## config.mk

```make
export PLATFORM = asap7
export DESIGN_NAME = k2_program_loader
export DESIGN_NICKNAME = d
export VERILOG_FILES = /design/src/rtl/k2_pkg.sv /design/src/rtl/k2_program_mem.sv /design/src/rtl/k2_program_loader.sv
export SDC_FILE = /design/constraint.sdc
export NUM_CORES = 1
export LEC_CHECK = 0
export ABC_AREA = 1
export BUFFER_PORTS_ARGS = -buffer_cell BUFx2_ASAP7_75t_R
export CORE_AREA = 1 1 20.4 20.6
export CORNER = TC
export CTS_BUF_LIST = BUFx16f_ASAP7_75t_R
export CTS_CLUSTER_DIAMETER = 10
export DETAILED_ROUTE_END_ITERATION = 10
export DIE_AREA = 0 0 21.4 21.6
export PLACE_DENSITY = 0.6
export SLEW_MARGIN = 20
export SYNTH_ARGS = -nofsm -noshare
export SYNTH_HDL_FRONTEND = slang
export SYNTH_SLANG_ARGS = --single-unit
```

## constraint.sdc

```tcl
# times in ps, capacitances in fF
create_clock -name clk -period 460 [get_ports clk]
set_input_delay 46 -clock clk [delete_from_list [all_inputs] [get_ports clk]]
set_output_delay 46 -clock clk [all_outputs]
set_load 10 [all_outputs]
```

## src/rtl/k2_pkg.sv

```systemverilog
// rtl/k2_pkg.sv - shared K2 types and sizing constants
package k2_pkg;

  localparam int K2_PC_BITS    = 4;
  localparam int K2_INSTR_BITS = 8;
  localparam int K2_PROG_DEPTH = 16;

  typedef enum logic [2:0] {
    IDLE,
    LOAD,
    CHECK,
    RUN,
    ERROR
  } loader_state_t;

endpackage

```

## src/rtl/k2_program_mem.sv

```systemverilog
// rtl/k2_program_mem.sv - instruction storage, async clear, sync write, combinational read
module k2_program_mem #(
  parameter int ADDR_BITS = 4,
  parameter int BITS      = 8
) (
  input  logic                 clk,
  input  logic                 rst,
  input  logic                 we,
  input  logic [ADDR_BITS-1:0] waddr,
  input  logic [BITS-1:0]      wdata,
  input  logic [ADDR_BITS-1:0] raddr,
  output logic [BITS-1:0]      rdata
);

  localparam int DEPTH = 2 ** ADDR_BITS;

  logic [BITS-1:0] mem [DEPTH];

  // Clearing on rst guarantees a half-loaded program never survives a reset.
  always_ff @(posedge clk or posedge rst) begin
    if (rst) begin
      for (int i = 0; i < DEPTH; i++) mem[i] <= '0;
    end else if (we) begin
      mem[waddr] <= wdata;
    end
  end

  assign rdata = mem[raddr];

endmodule

```

## src/rtl/k2_program_loader.sv

```systemverilog
// rtl/k2_program_loader.sv - K2 program loader FSM and instruction server
// Optional checksum byte after the program is built when CHECKSUM_EN is defined.
module k2_program_loader
  import k2_pkg::*;
#(
  parameter int ADDR_BITS = K2_PC_BITS,
  parameter int BITS      = K2_INSTR_BITS
) (
  input  logic                 clk,
  input  logic                 rst,
  input  logic                 load_start,
  input  logic                 run_start,
  input  logic                 byte_valid,
  input  logic [BITS-1:0]      byte_data,
  output logic                 byte_ready,
  input  logic [ADDR_BITS-1:0] program_address,
  output logic [BITS-1:0]      instruction_data,
  output logic                 cpu_rst_n,
  output logic                 loading,
  output logic                 load_done,
  output logic                 load_error
);

  localparam int DEPTH = 2 ** ADDR_BITS;
  localparam logic [ADDR_BITS-1:0] LAST_ADDR = ADDR_BITS'(DEPTH - 1);

  loader_state_t        state, state_n;
  logic [ADDR_BITS-1:0] wr_ptr;
  logic [BITS-1:0]      rdata;
  logic                 we, clr, done_n;
`ifdef CHECKSUM_EN
  logic [BITS-1:0]      sum;
`endif

  k2_program_mem #(
    .ADDR_BITS(ADDR_BITS),
    .BITS     (BITS)
  ) u_mem (
    .clk  (clk),
    .rst  (rst),
    .we   (we),
    .waddr(wr_ptr),
    .wdata(byte_data),
    .raddr(program_address),
    .rdata(rdata)
  );

  always_ff @(posedge clk or posedge rst) begin
    if (rst) state <= IDLE;
    else     state <= state_n;
  end

  always_comb begin
    state_n    = state;
    byte_ready = 1'b0;
    loading    = 1'b0;
    cpu_rst_n  = 1'b0;
    we         = 1'b0;
    clr        = 1'b0;
    done_n     = 1'b0;
    case (state)
      IDLE: begin
        if (load_start) begin
          state_n = LOAD;
          clr     = 1'b1;
        end else if (run_start) begin
          state_n = RUN;
        end
      end
      LOAD: begin
        loading = 1'b1;
        // A restart drops any byte offered alongside it.
        if (load_start) begin
          clr = 1'b1;
        end else begin
          byte_ready = 1'b1;
          if (byte_valid) begin
            we = 1'b1;
            if (wr_ptr == LAST_ADDR) begin
`ifdef CHECKSUM_EN
              state_n = CHECK;
`else
              state_n = RUN;
              done_n  = 1'b1;
`endif
            end
          end
        end
      end
`ifdef CHECKSUM_EN
      CHECK: begin
        loading = 1'b1;
        if (load_start) begin
          state_n = LOAD;
          clr     = 1'b1;
        end else begin
          byte_ready = 1'b1;
          if (byte_valid) begin
            if (byte_data == sum) begin
              state_n = RUN;
              done_n  = 1'b1;
            end else begin
              state_n = ERROR;
            end
          end
        end
      end
      ERROR: begin
        if (load_start) begin
          state_n = LOAD;
          clr     = 1'b1;
        end
      end
`endif
      RUN: begin
        cpu_rst_n = 1'b1;
        if (load_start) begin
          state_n = LOAD;
          clr     = 1'b1;
        end
      end
      default: state_n = IDLE;
    endcase
  end

  always_ff @(posedge clk or posedge rst) begin
    if (rst) begin
      wr_ptr    <= '0;
      load_done <= 1'b0;
`ifdef CHECKSUM_EN
      sum       <= '0;
`endif
    end else begin
      load_done <= done_n;
      // The pointer wraps naturally to 0 on the final program byte.
      if (clr)     wr_ptr <= '0;
      else if (we) wr_ptr <= wr_ptr + 1'b1;
`ifdef CHECKSUM_EN
      if (clr)     sum <= '0;
      else if (we) sum <= sum + byte_data;
`endif
    end
  end

`ifdef CHECKSUM_EN
  assign load_error = (state == ERROR);
`else
  assign load_error = 1'b0;
`endif

  assign instruction_data = (state == RUN) ? rdata : '0;

endmodule

```

==> results of run 1 <==
==> cell families after synthesis <==
logic type	synth area share, %
AND/OR/NAND/NOR	25.29
AO/OA/AOI/OAI	25.18
buffers and inverters	9.681
flip-flops	39.65
other	0.06778
XOR/XNOR	0.1243
==> stage by stage <==
step / power [uW] / instances / area [sq um]
5_1_grt: 1057 / 1210 / 143.2
3_3_place_gp: 584.1 / 1174 / 135.4
2_1_floorplan: 554.9 / 1053 / 134.9
3_5_place_dp: 585.6 / 1174 / 135.4
6_report: 1026 / 1210 / 143.2
4_1_cts: 1030 / 1207 / 142.2
==> what timing repair did <==
action	CTS	global route
hold endpoints to repair	1	11
hold buffers	1	1
setup buffers	0	0
==> how the worst min path moves through the flow <==
stage                           endpoint  cells after the start
4_1_cts             state[0]$_DFFE_PP0P_                      3
6_report       u_mem.mem[51]$_DFFE_PP0P_                      3
2_1_floorplan       state[1]$_DFFE_PP0P_                      1
3_5_place_dp    u_mem.mem[5]$_DFFE_PP0P_                      1
3_3_place_gp    u_mem.mem[5]$_DFFE_PP0P_                      1
5_1_grt             state[0]$_DFFE_PP0P_                      3
==> cells in the mapped netlist (4+ instances only) <==
cell type,count
BUFx5,5
DFFASRHQNx1,135
AO21x1,57
NOR2x1,25
INVx1,94
AOI21x1,96
NAND2x2,4
INVx2,9
BUFx2,33
BUFx6f,14
OAI21x1,122
BUFx12f,6
OR3x1,17
OA21x2,19
AND2x2,10
BUFx3,9
NAND2x1,177
NAND3x1,64
AND3x1,5
NOR2x2,5
==> critical path: cells and delay by family, from the launching register on <==
kind / cells / cell delay [ps]
AO/OA/AOI/OAI: 1 / 30
AND/OR/NAND/NOR: 1 / 29
buffers and inverters: 2 / 113
flip-flops: 1 / 88
==> registers in the layout, summed over array words and instances (netlist names) <==
name / flops
u_mem.mem: 128
wr_ptr: 4
load_done: 1
state: 2
==> layer usage <==
metal / global-route usage [%] / up-vias / wire length [microns]
M3: 14.88 / 396 / 1392
M2: 19.86 / 4992 / 1207
M1: - / 3112 / -
M6: 0 / 0 / 0
M5: 1.381 / 0 / 38
M4: 1.593 / 30 / 222
M7: 0 / - / 0
==> where the power goes <==
group,switching [uW],leakage (uW),total [uW],internal [uW]
combinational,203,0.0667,271,68.0
sequential,15.5,0.0232,309,294
clock,178,0.0102,446,267
==> cell type report <==
cell class	instances	share of cell area [%]
clock buffers	17	3.808
clock inverters	15	0.9062
inverters	105	3.442
multi-input cells	608	45.61
flip-flops and latches	135	35.74
well taps	144	2.932
tie cells	136	4.154
repair buffers	50	3.411
==> impl_metrics.env, run 1 <==
export IMPL_critPathKind="reg -> out"
export IMPL_cp_end_kind="primary output"
export IMPL_max_freq_mhz=2659
export IMPL_wire_per_inst_microns=2.364
export IMPL_antenna_left=0
export IMPL_worstSetupStartpointType="flop"
export IMPL_areaGrowthSynthToFinish_pct=10.95
export IMPL_initial_utilization_pct=34.34
export IMPL_drive_gt1_share_pct=12.66
export IMPL_max_stage_delay_ps=88
export IMPL_relSlewSlack_pct=39.44
export IMPL_dr_pass1_iters=4
export IMPL_nets=1070
export IMPL_critPathSlowestCell="DFFASRHQNx1"
export IMPL_ys_warnings_count=1
export IMPL_grt_pass1_wl_microns=4391
export IMPL_syn_inst=919
export IMPL_die_x_microns=21.40
export IMPL_dpl_worst_slack_ps=122.3
export IMPL_fillers=1773
export IMPL_cts_tree="built"
export IMPL_cts_htree_levels=4
export IMPL_powerDensity_mw_per_mm2=7167
export IMPL_synthFlopType="DFFASRHQNx1"
export IMPL_outcome="finished, final reports clean"
export IMPL_mostFrequentLayoutCells="177 x NAND2x1, 135 x DFFASRHQNx1, 135 x TIEHIx1"
export IMPL_place_congestion=0.5541
export IMPL_p_leak_uw=0.1001
export IMPL_drt_first_iter_violations=158
export IMPL_period_share_pct=81.77
export IMPL_grt_usage_pct=7.721
export IMPL_cts_inserted_buffers=17
export IMPL_worst_ep_arrival_time_ps=330
export IMPL_num_io_pins=30
export IMPL_synth_seq_cells=135
export IMPL_diodes=0
export IMPL_endpoint="instruction_data[4]"
export IMPL_numPortBuffers=28
export IMPL_reg2regPathDepth=5
export IMPL_r2r_start="wr_ptr[0]$_DFFE_PP0P_"
export IMPL_die_area_sq_um=462.2
export IMPL_grt_max_degree=88
export IMPL_synth_async_sr_flop_share_pct=100.0
export IMPL_synth_area_leaders="DFFASRHQNx1 40%, NAND2x1 12%, OAI21x1 11%"
export IMPL_synth_area_sq_um=129.1
export IMPL_hp_class="in -> async"
export IMPL_yosysSeqAreaShare_pct=39.65
export IMPL_clock_skew_ps=7.889
export IMPL_worst_pin_slew_ps=193.8
export IMPL_critical_path_peak_fanout=9
export IMPL_final_common_cell="NAND2x1"
export IMPL_finalHoldViolCount=0
export IMPL_clk_latency_ps=62
export IMPL_rrSetupSlack_ps=123
export IMPL_grt_pass1_vias=7511
export IMPL_rsz0062_at_grt="no"
export IMPL_multi_input_area_sq_um=65.30
export IMPL_timing_final_max_slew_violations=0
export IMPL_core_area_sq_um=375.8
export IMPL_fp_dieH_microns=21.60
export IMPL_worstPathCellList="NOR2x1 > INVx1 > AOI21x1 > BUFx2"
export IMPL_cap_violations=0
export IMPL_setup_violations=0
export IMPL_final_core_utilization_pct=38.10
export IMPL_synth_top_cell_area_share_pct=39.65
export IMPL_setup_tns_ps=0
export IMPL_clk_pin_slew_ps=15
export IMPL_drc_errors=0
export IMPL_grt_overflow=0
export IMPL_rows=72
export IMPL_synth_largest_area_cell="DFFASRHQNx1"
export IMPL_cts_root_buf="BUFx16f"
export IMPL_ctsResizeCount=0
export IMPL_seq_area_sq_um=51.18
export IMPL_synth_area_per_cell_sq_um=0.1404
export IMPL_reg2reg_to="u_mem.mem[124]$_DFFE_PP0P_"
export IMPL_finalCriticalPeriod_ps=376.1
export IMPL_critPathRequiredTime_ps=414
export IMPL_hold_ws_ps=9.045
export IMPL_irDropWorstVdd_uv=3164
export IMPL_yosysUniqueCellTypes=30
export IMPL_drt_total_wl_microns=2860
export IMPL_dpl_hpwl_microns=1880
export IMPL_cts_sinks=135
export IMPL_vias_per_cell=7.050
export IMPL_setup_slack_ps=83.86
export IMPL_route_vias_total=8530
export IMPL_cts_path_max_buffers=2
export IMPL_cp_startpoint="state[0]$_DFFE_PP0P_"
Note: power is estimated with default switching activity, not from simulation.
==> inputs of run 2 (changes only) <==
==> constraint.sdc (replaced) <==
# times in ps, capacitances in fF
create_clock -name clk -period 380 [get_ports clk]
set_input_delay 38 -clock clk [delete_from_list [all_inputs] [get_ports clk]]
set_output_delay 38 -clock clk [all_outputs]
set_load 10 [all_outputs]
==> run 2 against run 1 <==
The run now ends with hold timing unresolved. Via count increased by 2.1%. First-iteration DRC count increased by 12%. Sequential power increased by 21%. Non-clock buffer count increased by 5. Combinational power increased by 24%. Critical path depth increased by 1. Total power increased by 21%. Register-to-register slack got worse by 55 ps.
==> impl_metrics.env, run 2 (synthesis results as in run 1) <==
export IMPL_outcome="complete, but fails checks"
export IMPL_violations="hold timing"
export IMPL_grt_max_degree=50
export IMPL_cts_htree_levels=4
export IMPL_final_core_utilization_pct=38.07
export IMPL_setup_violations=0
export IMPL_cts_tree="built"
export IMPL_antenna_left=0
export IMPL_areaGrowthSynthToFinish_pct=10.85
export IMPL_drive_gt1_share_pct=13.17
export IMPL_setup_tns_ps=0
export IMPL_clock_skew_ps=6.170
export IMPL_cts_setup_buffers=0
export IMPL_diodes=0
export IMPL_wire_per_inst_microns=2.385
export IMPL_critPathSlowestCell="DFFASRHQNx1"
export IMPL_critical_path_peak_fanout=7
export IMPL_place_area_sq_um=136.4
export IMPL_drc_errors=0
export IMPL_cp_end_kind="primary output"
export IMPL_relSlewSlack_pct=57.53
export IMPL_cts_inserted_buffers=17
export IMPL_cap_violations=0
export IMPL_grt_pass1_wl_microns=4439
export IMPL_largest_reg_flops=128
export IMPL_nets=1075
export IMPL_finalCriticalPeriod_ps=356.2
export IMPL_rsz0062_at_grt="no"
export IMPL_top_regs="u_mem.mem: 128 flops, wr_ptr: 4 flops, state: 2 flops"
export IMPL_timing_final_max_slew_violations=0
export IMPL_dpl_hpwl_microns=1883
export IMPL_cts_root_buf="BUFx16f"
export IMPL_worst_ep_arrival_time_ps=318
export IMPL_period_share_pct=93.74
export IMPL_grt_pass1_vias=7701
export IMPL_fin_area_sq_um=143.1
export IMPL_num_io_pins=30
export IMPL_die_area_sq_um=462.2
export IMPL_clk_latency_ps=59
export IMPL_irDropWorstVdd_uv=3883
export IMPL_worst_pin_slew_ps=135.9
export IMPL_finalHoldViolCount=3
export IMPL_initial_utilization_pct=34.34
export IMPL_cts_path_max_buffers=2
export IMPL_regMostFlops="u_mem.mem"
export IMPL_powerDensity_mw_per_mm2=8658
export IMPL_place_congestion=0.5504
export IMPL_max_freq_mhz=2807
export IMPL_mostFrequentLayoutCells="177 x NAND2x1, 135 x DFFASRHQNx1, 135 x TIEHIx1"
export IMPL_dr_pass1_iters=4
export IMPL_rows=72
export IMPL_hp_class="in -> async"
export IMPL_clk_pin_slew_ps=13
export IMPL_fp_dieH_microns=21.60
export IMPL_drt_total_wl_microns=2898
export IMPL_die_x_microns=21.40
export IMPL_grt_overflow=0
export IMPL_worstSetupStartpointType="flop"
export IMPL_hold_ws_ps=-0.8981
export IMPL_finalPower_uw=1239
export IMPL_cts_sinks=135
export IMPL_grt_usage_pct=7.805
export IMPL_ctsResizeCount=0
export IMPL_worstPathCellList="NOR2x1 > INVx1 > BUFx3 > AOI21x1 > BUFx2"
export IMPL_max_stage_delay_ps=88
export IMPL_vias_per_cell=7.171
export IMPL_drt_first_iter_violations=177
export IMPL_numPortBuffers=28
export IMPL_cts_hold_buf=1
export IMPL_critPathRequiredTime_ps=342
export IMPL_route_vias_total=8713
export IMPL_core_area_sq_um=375.8
export IMPL_critPathKind="reg -> out"
export IMPL_p_leak_uw=0.1001
export IMPL_final_common_cell="NAND2x1"
-- run 2: cell types whose count changed in the layout (fill, tap and decap cells not counted), sizes merged --
cell  delta
BUF      +5
-- run 2: worst max-delay path, delay by kind of cell, from the launching register on --
kind | cells | cell delay, ps
buffers and inverters | 3 | 119
AND/OR/NAND/NOR | 1 | 27
AO/OA/AOI/OAI | 1 | 18
flip-flops | 1 | 88
-- run 2: worst paths after layout --
kind | slack, ps | startpoint | end | cells past startpoint
min reg2reg | 58 | u_mem.mem[4]$_DFFE_PP0P_ | u_mem.mem[4]$_DFFE_PP0P_ | 1
max | 24 | state[0]$_DFFE_PP0P_ | instruction_data[5] | 5
max in group asynchronous | 259 | rst | u_mem.mem[68]$_DFFE_PP0P_ | 3
min | -0.9 | rst | u_mem.mem[112]$_DFFE_PP0P_ | 2
max reg2reg | 69 | state[0]$_DFFE_PP0P_ | u_mem.mem[67]$_DFFE_PP0P_ | 5
min in group clk | 4 | run_start | state[0]$_DFFE_PP0P_ | 3
-- run 2: layer usage --
| metal | track usage (%) | wire (microns) | up-vias |
|---|---|---|---|
| M6 | 0.1082 | 4 | 5 |
| M1 | - | - | 3122 |
| M7 | 0.1358 | 5 | - |
| M2 | 19.70 | 1168 | 5037 |
| M5 | 1.399 | 42 | 5 |
| M4 | 1.568 | 258 | 47 |
| M3 | 15.26 | 1418 | 497 |
-- run 2: through the flow --
stage / std cells / hold slack [ps] / setup WS [ps]
6_report: 1215 / -0.8981 / 23.80
5_1_grt: 1215 / 0.5310 / 11.55
4_1_cts: 1215 / 2.029 / 21.44
3_5_place_dp: 1182 / 58.52 / 75.99
3_3_place_gp: 1182 / 58.40 / 79.62
2_1_floorplan: 1053 / 33.94 / 69.01
-- run 2: cell type report --
type	count	area [sq um]
multi-input combinational	608	65.30
tie	136	5.949
sequential	135	51.18
timing repair buffer	55	4.928
clock buffer	17	5.453
clock inverter	15	1.123
tap	144	4.199
fill	1790	232.8
inverter	105	4.928
-- run 2: where the power goes --
| part | internal (uW) | total [uW] | switching, uW | leakage (uW) |
|---|---|---|---|---|
| registers | 356 | 374 | 18.7 | 0.0232 |
| logic | 84.8 | 336 | 251 | 0.0670 |
| clock network | 319 | 528 | 209 | 0.00990 |
| total | 760 | 1240 | 479 | 0.100 |
==> inputs of run 3 (changes only) <==
--- a/config.mk
+++ b/config.mk
@@ -7,14 +7,16 @@
 export LEC_CHECK = 0
 export ABC_AREA = 1
 export BUFFER_PORTS_ARGS = -buffer_cell BUFx2_ASAP7_75t_R
-export CORE_AREA = 1 1 20.4 20.6
+export CORE_AREA = 1 1 19.2 19.4
 export CORNER = TC
 export CTS_BUF_LIST = BUFx16f_ASAP7_75t_R
 export CTS_CLUSTER_DIAMETER = 10
 export DETAILED_ROUTE_END_ITERATION = 10
-export DIE_AREA = 0 0 21.4 21.6
+export DIE_AREA = 0 0 20.2 20.4
 export PLACE_DENSITY = 0.6
 export SLEW_MARGIN = 20
 export SYNTH_ARGS = -nofsm -noshare
 export SYNTH_HDL_FRONTEND = slang
+export SYNTH_HIERARCHICAL = 1
+export SYNTH_MINIMUM_KEEP_SIZE = 0
 export SYNTH_SLANG_ARGS = --single-unit
==> run 3 against run 2 <==
Register-to-register slack worse by 14 ps. Cell count down 13%. Synthesized cell count down 17%. Via count down 17%. Global-route usage down 0.50 points. The flow now finishes without violations. Setup slack better by 25 ps. Critical path depth up 4. Critical endpoint unchanged. Area after synthesis down 12%. Clock-buffer cell count unchanged. Sequential share of layout area up 4.2 points. Combinational power down 19%.
==> impl_metrics.env, run 3 <==
export IMPL_outcome="finished, final reports clean"
export IMPL_min_to="state[0]$_DFFE_PP0P_"
export IMPL_hp_class="in -> reg"
export IMPL_clock_skew_ps=5.135
export IMPL_synth_area_leaders="DFFASRHQNx1 45%, NAND2x1 14%, OA21x2 11%"
export IMPL_setup_violations=0
export IMPL_hold_ws_ps=7.139
export IMPL_worstSetupStartpointType="input pin"
export IMPL_cts_inserted_buffers=17
export IMPL_num_io_pins=30
export IMPL_synth_common_cells="180 x NAND2x1, 135 x DFFASRHQNx1, 122 x OA21x2, 91 x AOI21x1, 37 x OAI21x1"
export IMPL_max_freq_mhz=3018
export IMPL_drt_total_wl_microns=2404
export IMPL_finalCriticalPeriod_ps=331.4
export IMPL_initial_utilization_pct=34.73
export IMPL_setup_tns_ps=0
export IMPL_cp_startpoint="program_address[1]"
export IMPL_seqPwrFrac_pct=36.7
export IMPL_synth_fa_ha_area_share_pct=0
export IMPL_yosysSeqAreaShare_pct=44.90
export IMPL_final_core_utilization_pct=38.97
export IMPL_ys_warnings_count=33
export IMPL_clk_pin_slew_ps=11
export IMPL_worst_ep_arrival_time_ps=293
export IMPL_switching_share_pct=32.20
export IMPL_synth_seq_cells=135
export IMPL_cts_setup_buffers=0
export IMPL_wire_per_inst_microns=2.287
export IMPL_critical_path_peak_fanout=33
export IMPL_synth_area_per_cell_sq_um=0.1486
export IMPL_syn_inst=767
export IMPL_drive_gt1_share_pct=27.81
export IMPL_numPortBuffers=28
export IMPL_r2r_start="state[0]$_DFFE_PP0P_"
export IMPL_reg2reg_to="u_mem/mem[55]$_DFFE_PP0P_"
export IMPL_mostFrequentLayoutCells="180 x NAND2x1, 135 x DFFASRHQNx1, 135 x TIEHIx1"
export IMPL_cts_tree="built"
export IMPL_grt_pass1_wl_microns=3693
export IMPL_die_x_microns=20.20
export IMPL_cts_sinks=135
export IMPL_worst_pin_slew_ps=122.8
export IMPL_clk_latency_ps=59
export IMPL_irDropWorstVdd_uv=5005
export IMPL_p_int_uw=838.1
export IMPL_m3WireLength_microns=1199
export IMPL_place_congestion=0.5456
export IMPL_grt_overflow=0
export IMPL_areaGrowthSynthToFinish_pct=12.23
export IMPL_hold_start="run_start"
export IMPL_period_share_pct=87.21
export IMPL_cp_end_kind="primary output"
export IMPL_pwr_share_clk_pct=41.2
export IMPL_power_switching_uw=398.0
export IMPL_synth_async_sr_flop_share_pct=100.0
export IMPL_core_area_sq_um=328.2
export IMPL_p_comb_share_pct=22.0
export IMPL_synth_largest_area_cell="DFFASRHQNx1"
export IMPL_die_area_sq_um=412.1
export IMPL_drc_errors=0
export IMPL_grt_pass1_vias=6445
export IMPL_fp_dieH_microns=20.40
export IMPL_grt_max_degree=50
export IMPL_dr_pass1_iters=2
export IMPL_diodes=0
export IMPL_nets=924
export IMPL_rsz0062_at_grt="no"
export IMPL_regMostFlops="u_mem/mem"
export IMPL_p_leak_uw=0.1000
export IMPL_wl_m2_microns=1017
export IMPL_cts_htree_levels=4
export IMPL_antenna_left=0
export IMPL_route_vias_total=7264
export IMPL_rows=67
export IMPL_relSlewSlack_pct=61.63
export IMPL_yosysMostFrequentCell="NAND2x1"
export IMPL_synth_xor_area_share_pct=0
export IMPL_reg2regPathDepth=7
export IMPL_cts_path_max_buffers=2
export IMPL_dpl_hpwl_microns=1528
export IMPL_drt_first_iter_violations=158
export IMPL_final_common_cell="NAND2x1"
export IMPL_critPathKind="in -> out"
export IMPL_synthFlopType="DFFASRHQNx1"
export IMPL_synth_comb_area_leader="compound AO/OA/AOI/OAI gates"
export IMPL_rrSetupSlack_ps=54
export IMPL_critPathRequiredTime_ps=342
export IMPL_finalHoldViolCount=0
export IMPL_hold_path_cell_count=3
export IMPL_synth_compound_area_share_pct=26.22
export IMPL_timing_final_max_slew_violations=0
export IMPL_ctsResizeCount=0
export IMPL_yosysUniqueCellTypes=29
export IMPL_synth_area_sq_um=114.0
export IMPL_powerDensity_mw_per_mm2=9664
export IMPL_largest_reg_flops=128
export IMPL_synthSimpleGateAreaFrac_pct=22.50
export IMPL_cap_violations=0
export IMPL_dr_wl_m4_microns=142
export IMPL_vias_per_cell=6.912
export IMPL_cts_root_buf="BUFx16f"
export IMPL_synth_top_cell_area_share_pct=44.90
export IMPL_grt_usage_pct=7.307
export IMPL_top_regs="u_mem/mem: 128 flops, wr_ptr: 4 flops, state: 2 flops"
run 3: changes by cell type in the layout (fill, tap and decap cells not counted), sizes merged, moves of 5 or more:
cell | previous run | this run
AND2 | 12 | 27
AOI21 | 96 | 91
INV | 120 | 40
OR3 | 17 | 0
NAND2 | 181 | 198
OA21 | 19 | 122
AND3 | 5 | 13
OAI21 | 122 | 37
AO21 | 57 | 27
NAND3 | 64 | 2
BUF | 72 | 57
run 3: area by class of cell:
cell class | count | area, sq um
timing repair buffer | 40 | 3.543
tie | 136 | 5.949
sequential | 135 | 51.18
fill | 1602 | 200.3
clock buffer | 17 | 5.453
tap | 134 | 3.907
inverter | 28 | 1.531
clock inverter | 12 | 0.8311
multi-input combinational | 549 | 55.54
run 3: worst max-delay path: stages:
cell	delay (ps)
BUFx2	31
INVx3	62
NOR2x1	27
OAI21x1	18
AOI21x1	17
NAND2x1	19
NAND2x1	11
AND2x2	22
BUFx2	36
run 3: per-stage QoR:
| stage | worst slack, ps | instances | cell area, sq um | power (uW) |
|---|---|---|---|---|
| global placement | 52.61 | 1021 | 121.6 | 732.8 |
| floorplan | 88.46 | 900 | 119.8 | 695.3 |
| detailed placement | 52.91 | 1021 | 121.6 | 733.3 |
| finish | 48.62 | 1051 | 127.9 | 1236 |
| CTS | 52.20 | 1051 | 127.9 | 1242 |
| global route | 38.01 | 1051 | 127.9 | 1268 |
run 3: logic make-up (layout without fill, tap and decap cells):
family,after synthesis,in the layout
compound gates,278,278
buf+inv,80,97
flops,135,135
other cells,3,136
simple gates,271,271
run 3: what timing repair did:
action / 4_1_cts / 5_1_grt
hold buffers: 1 / 0
endpoints found under the setup margin: 0 / 0
endpoints found under the hold margin: 7 / 0
run 3: worst max-delay path by stage:
stage | to | cells after the start | slack, ps
final | instruction_data[5] | 9 | 49
after global routing | instruction_data[1] | 9 | 38
after CTS | instruction_data[5] | 9 | 52
after detailed placement | instruction_data[5] | 9 | 53
after global placement | instruction_data[0] | 9 | 53
after floorplan | u_mem/mem[100]$_DFFE_PP0P_ | 6 | 88
run 3: power by group through the flow:
stage | logic, uW | clock network (uW) | registers [uW]
2_1_floorplan | 236 | 0 | 459
3_3_place_gp | 272 | 0 | 461
3_5_place_dp | 272 | 0 | 461
4_1_cts | 274 | 514 | 454
5_1_grt | 285 | 526 | 456
6_report | 272 | 510 | 454
run 3: routing by layer:
| metal | track usage, % | vias up | part of all wire, % |
|---|---|---|---|
| M1 | - | 2664 | - |
| M2 | 17.87 | 4255 | 42 |
| M5 | 1.626 | 0 | 1.8 |
| M3 | 14.57 | 313 | 50 |
| M7 | 0 | - | 0 |
| M6 | 0 | 0 | 0 |
| M4 | 1.571 | 32 | 5.9 |
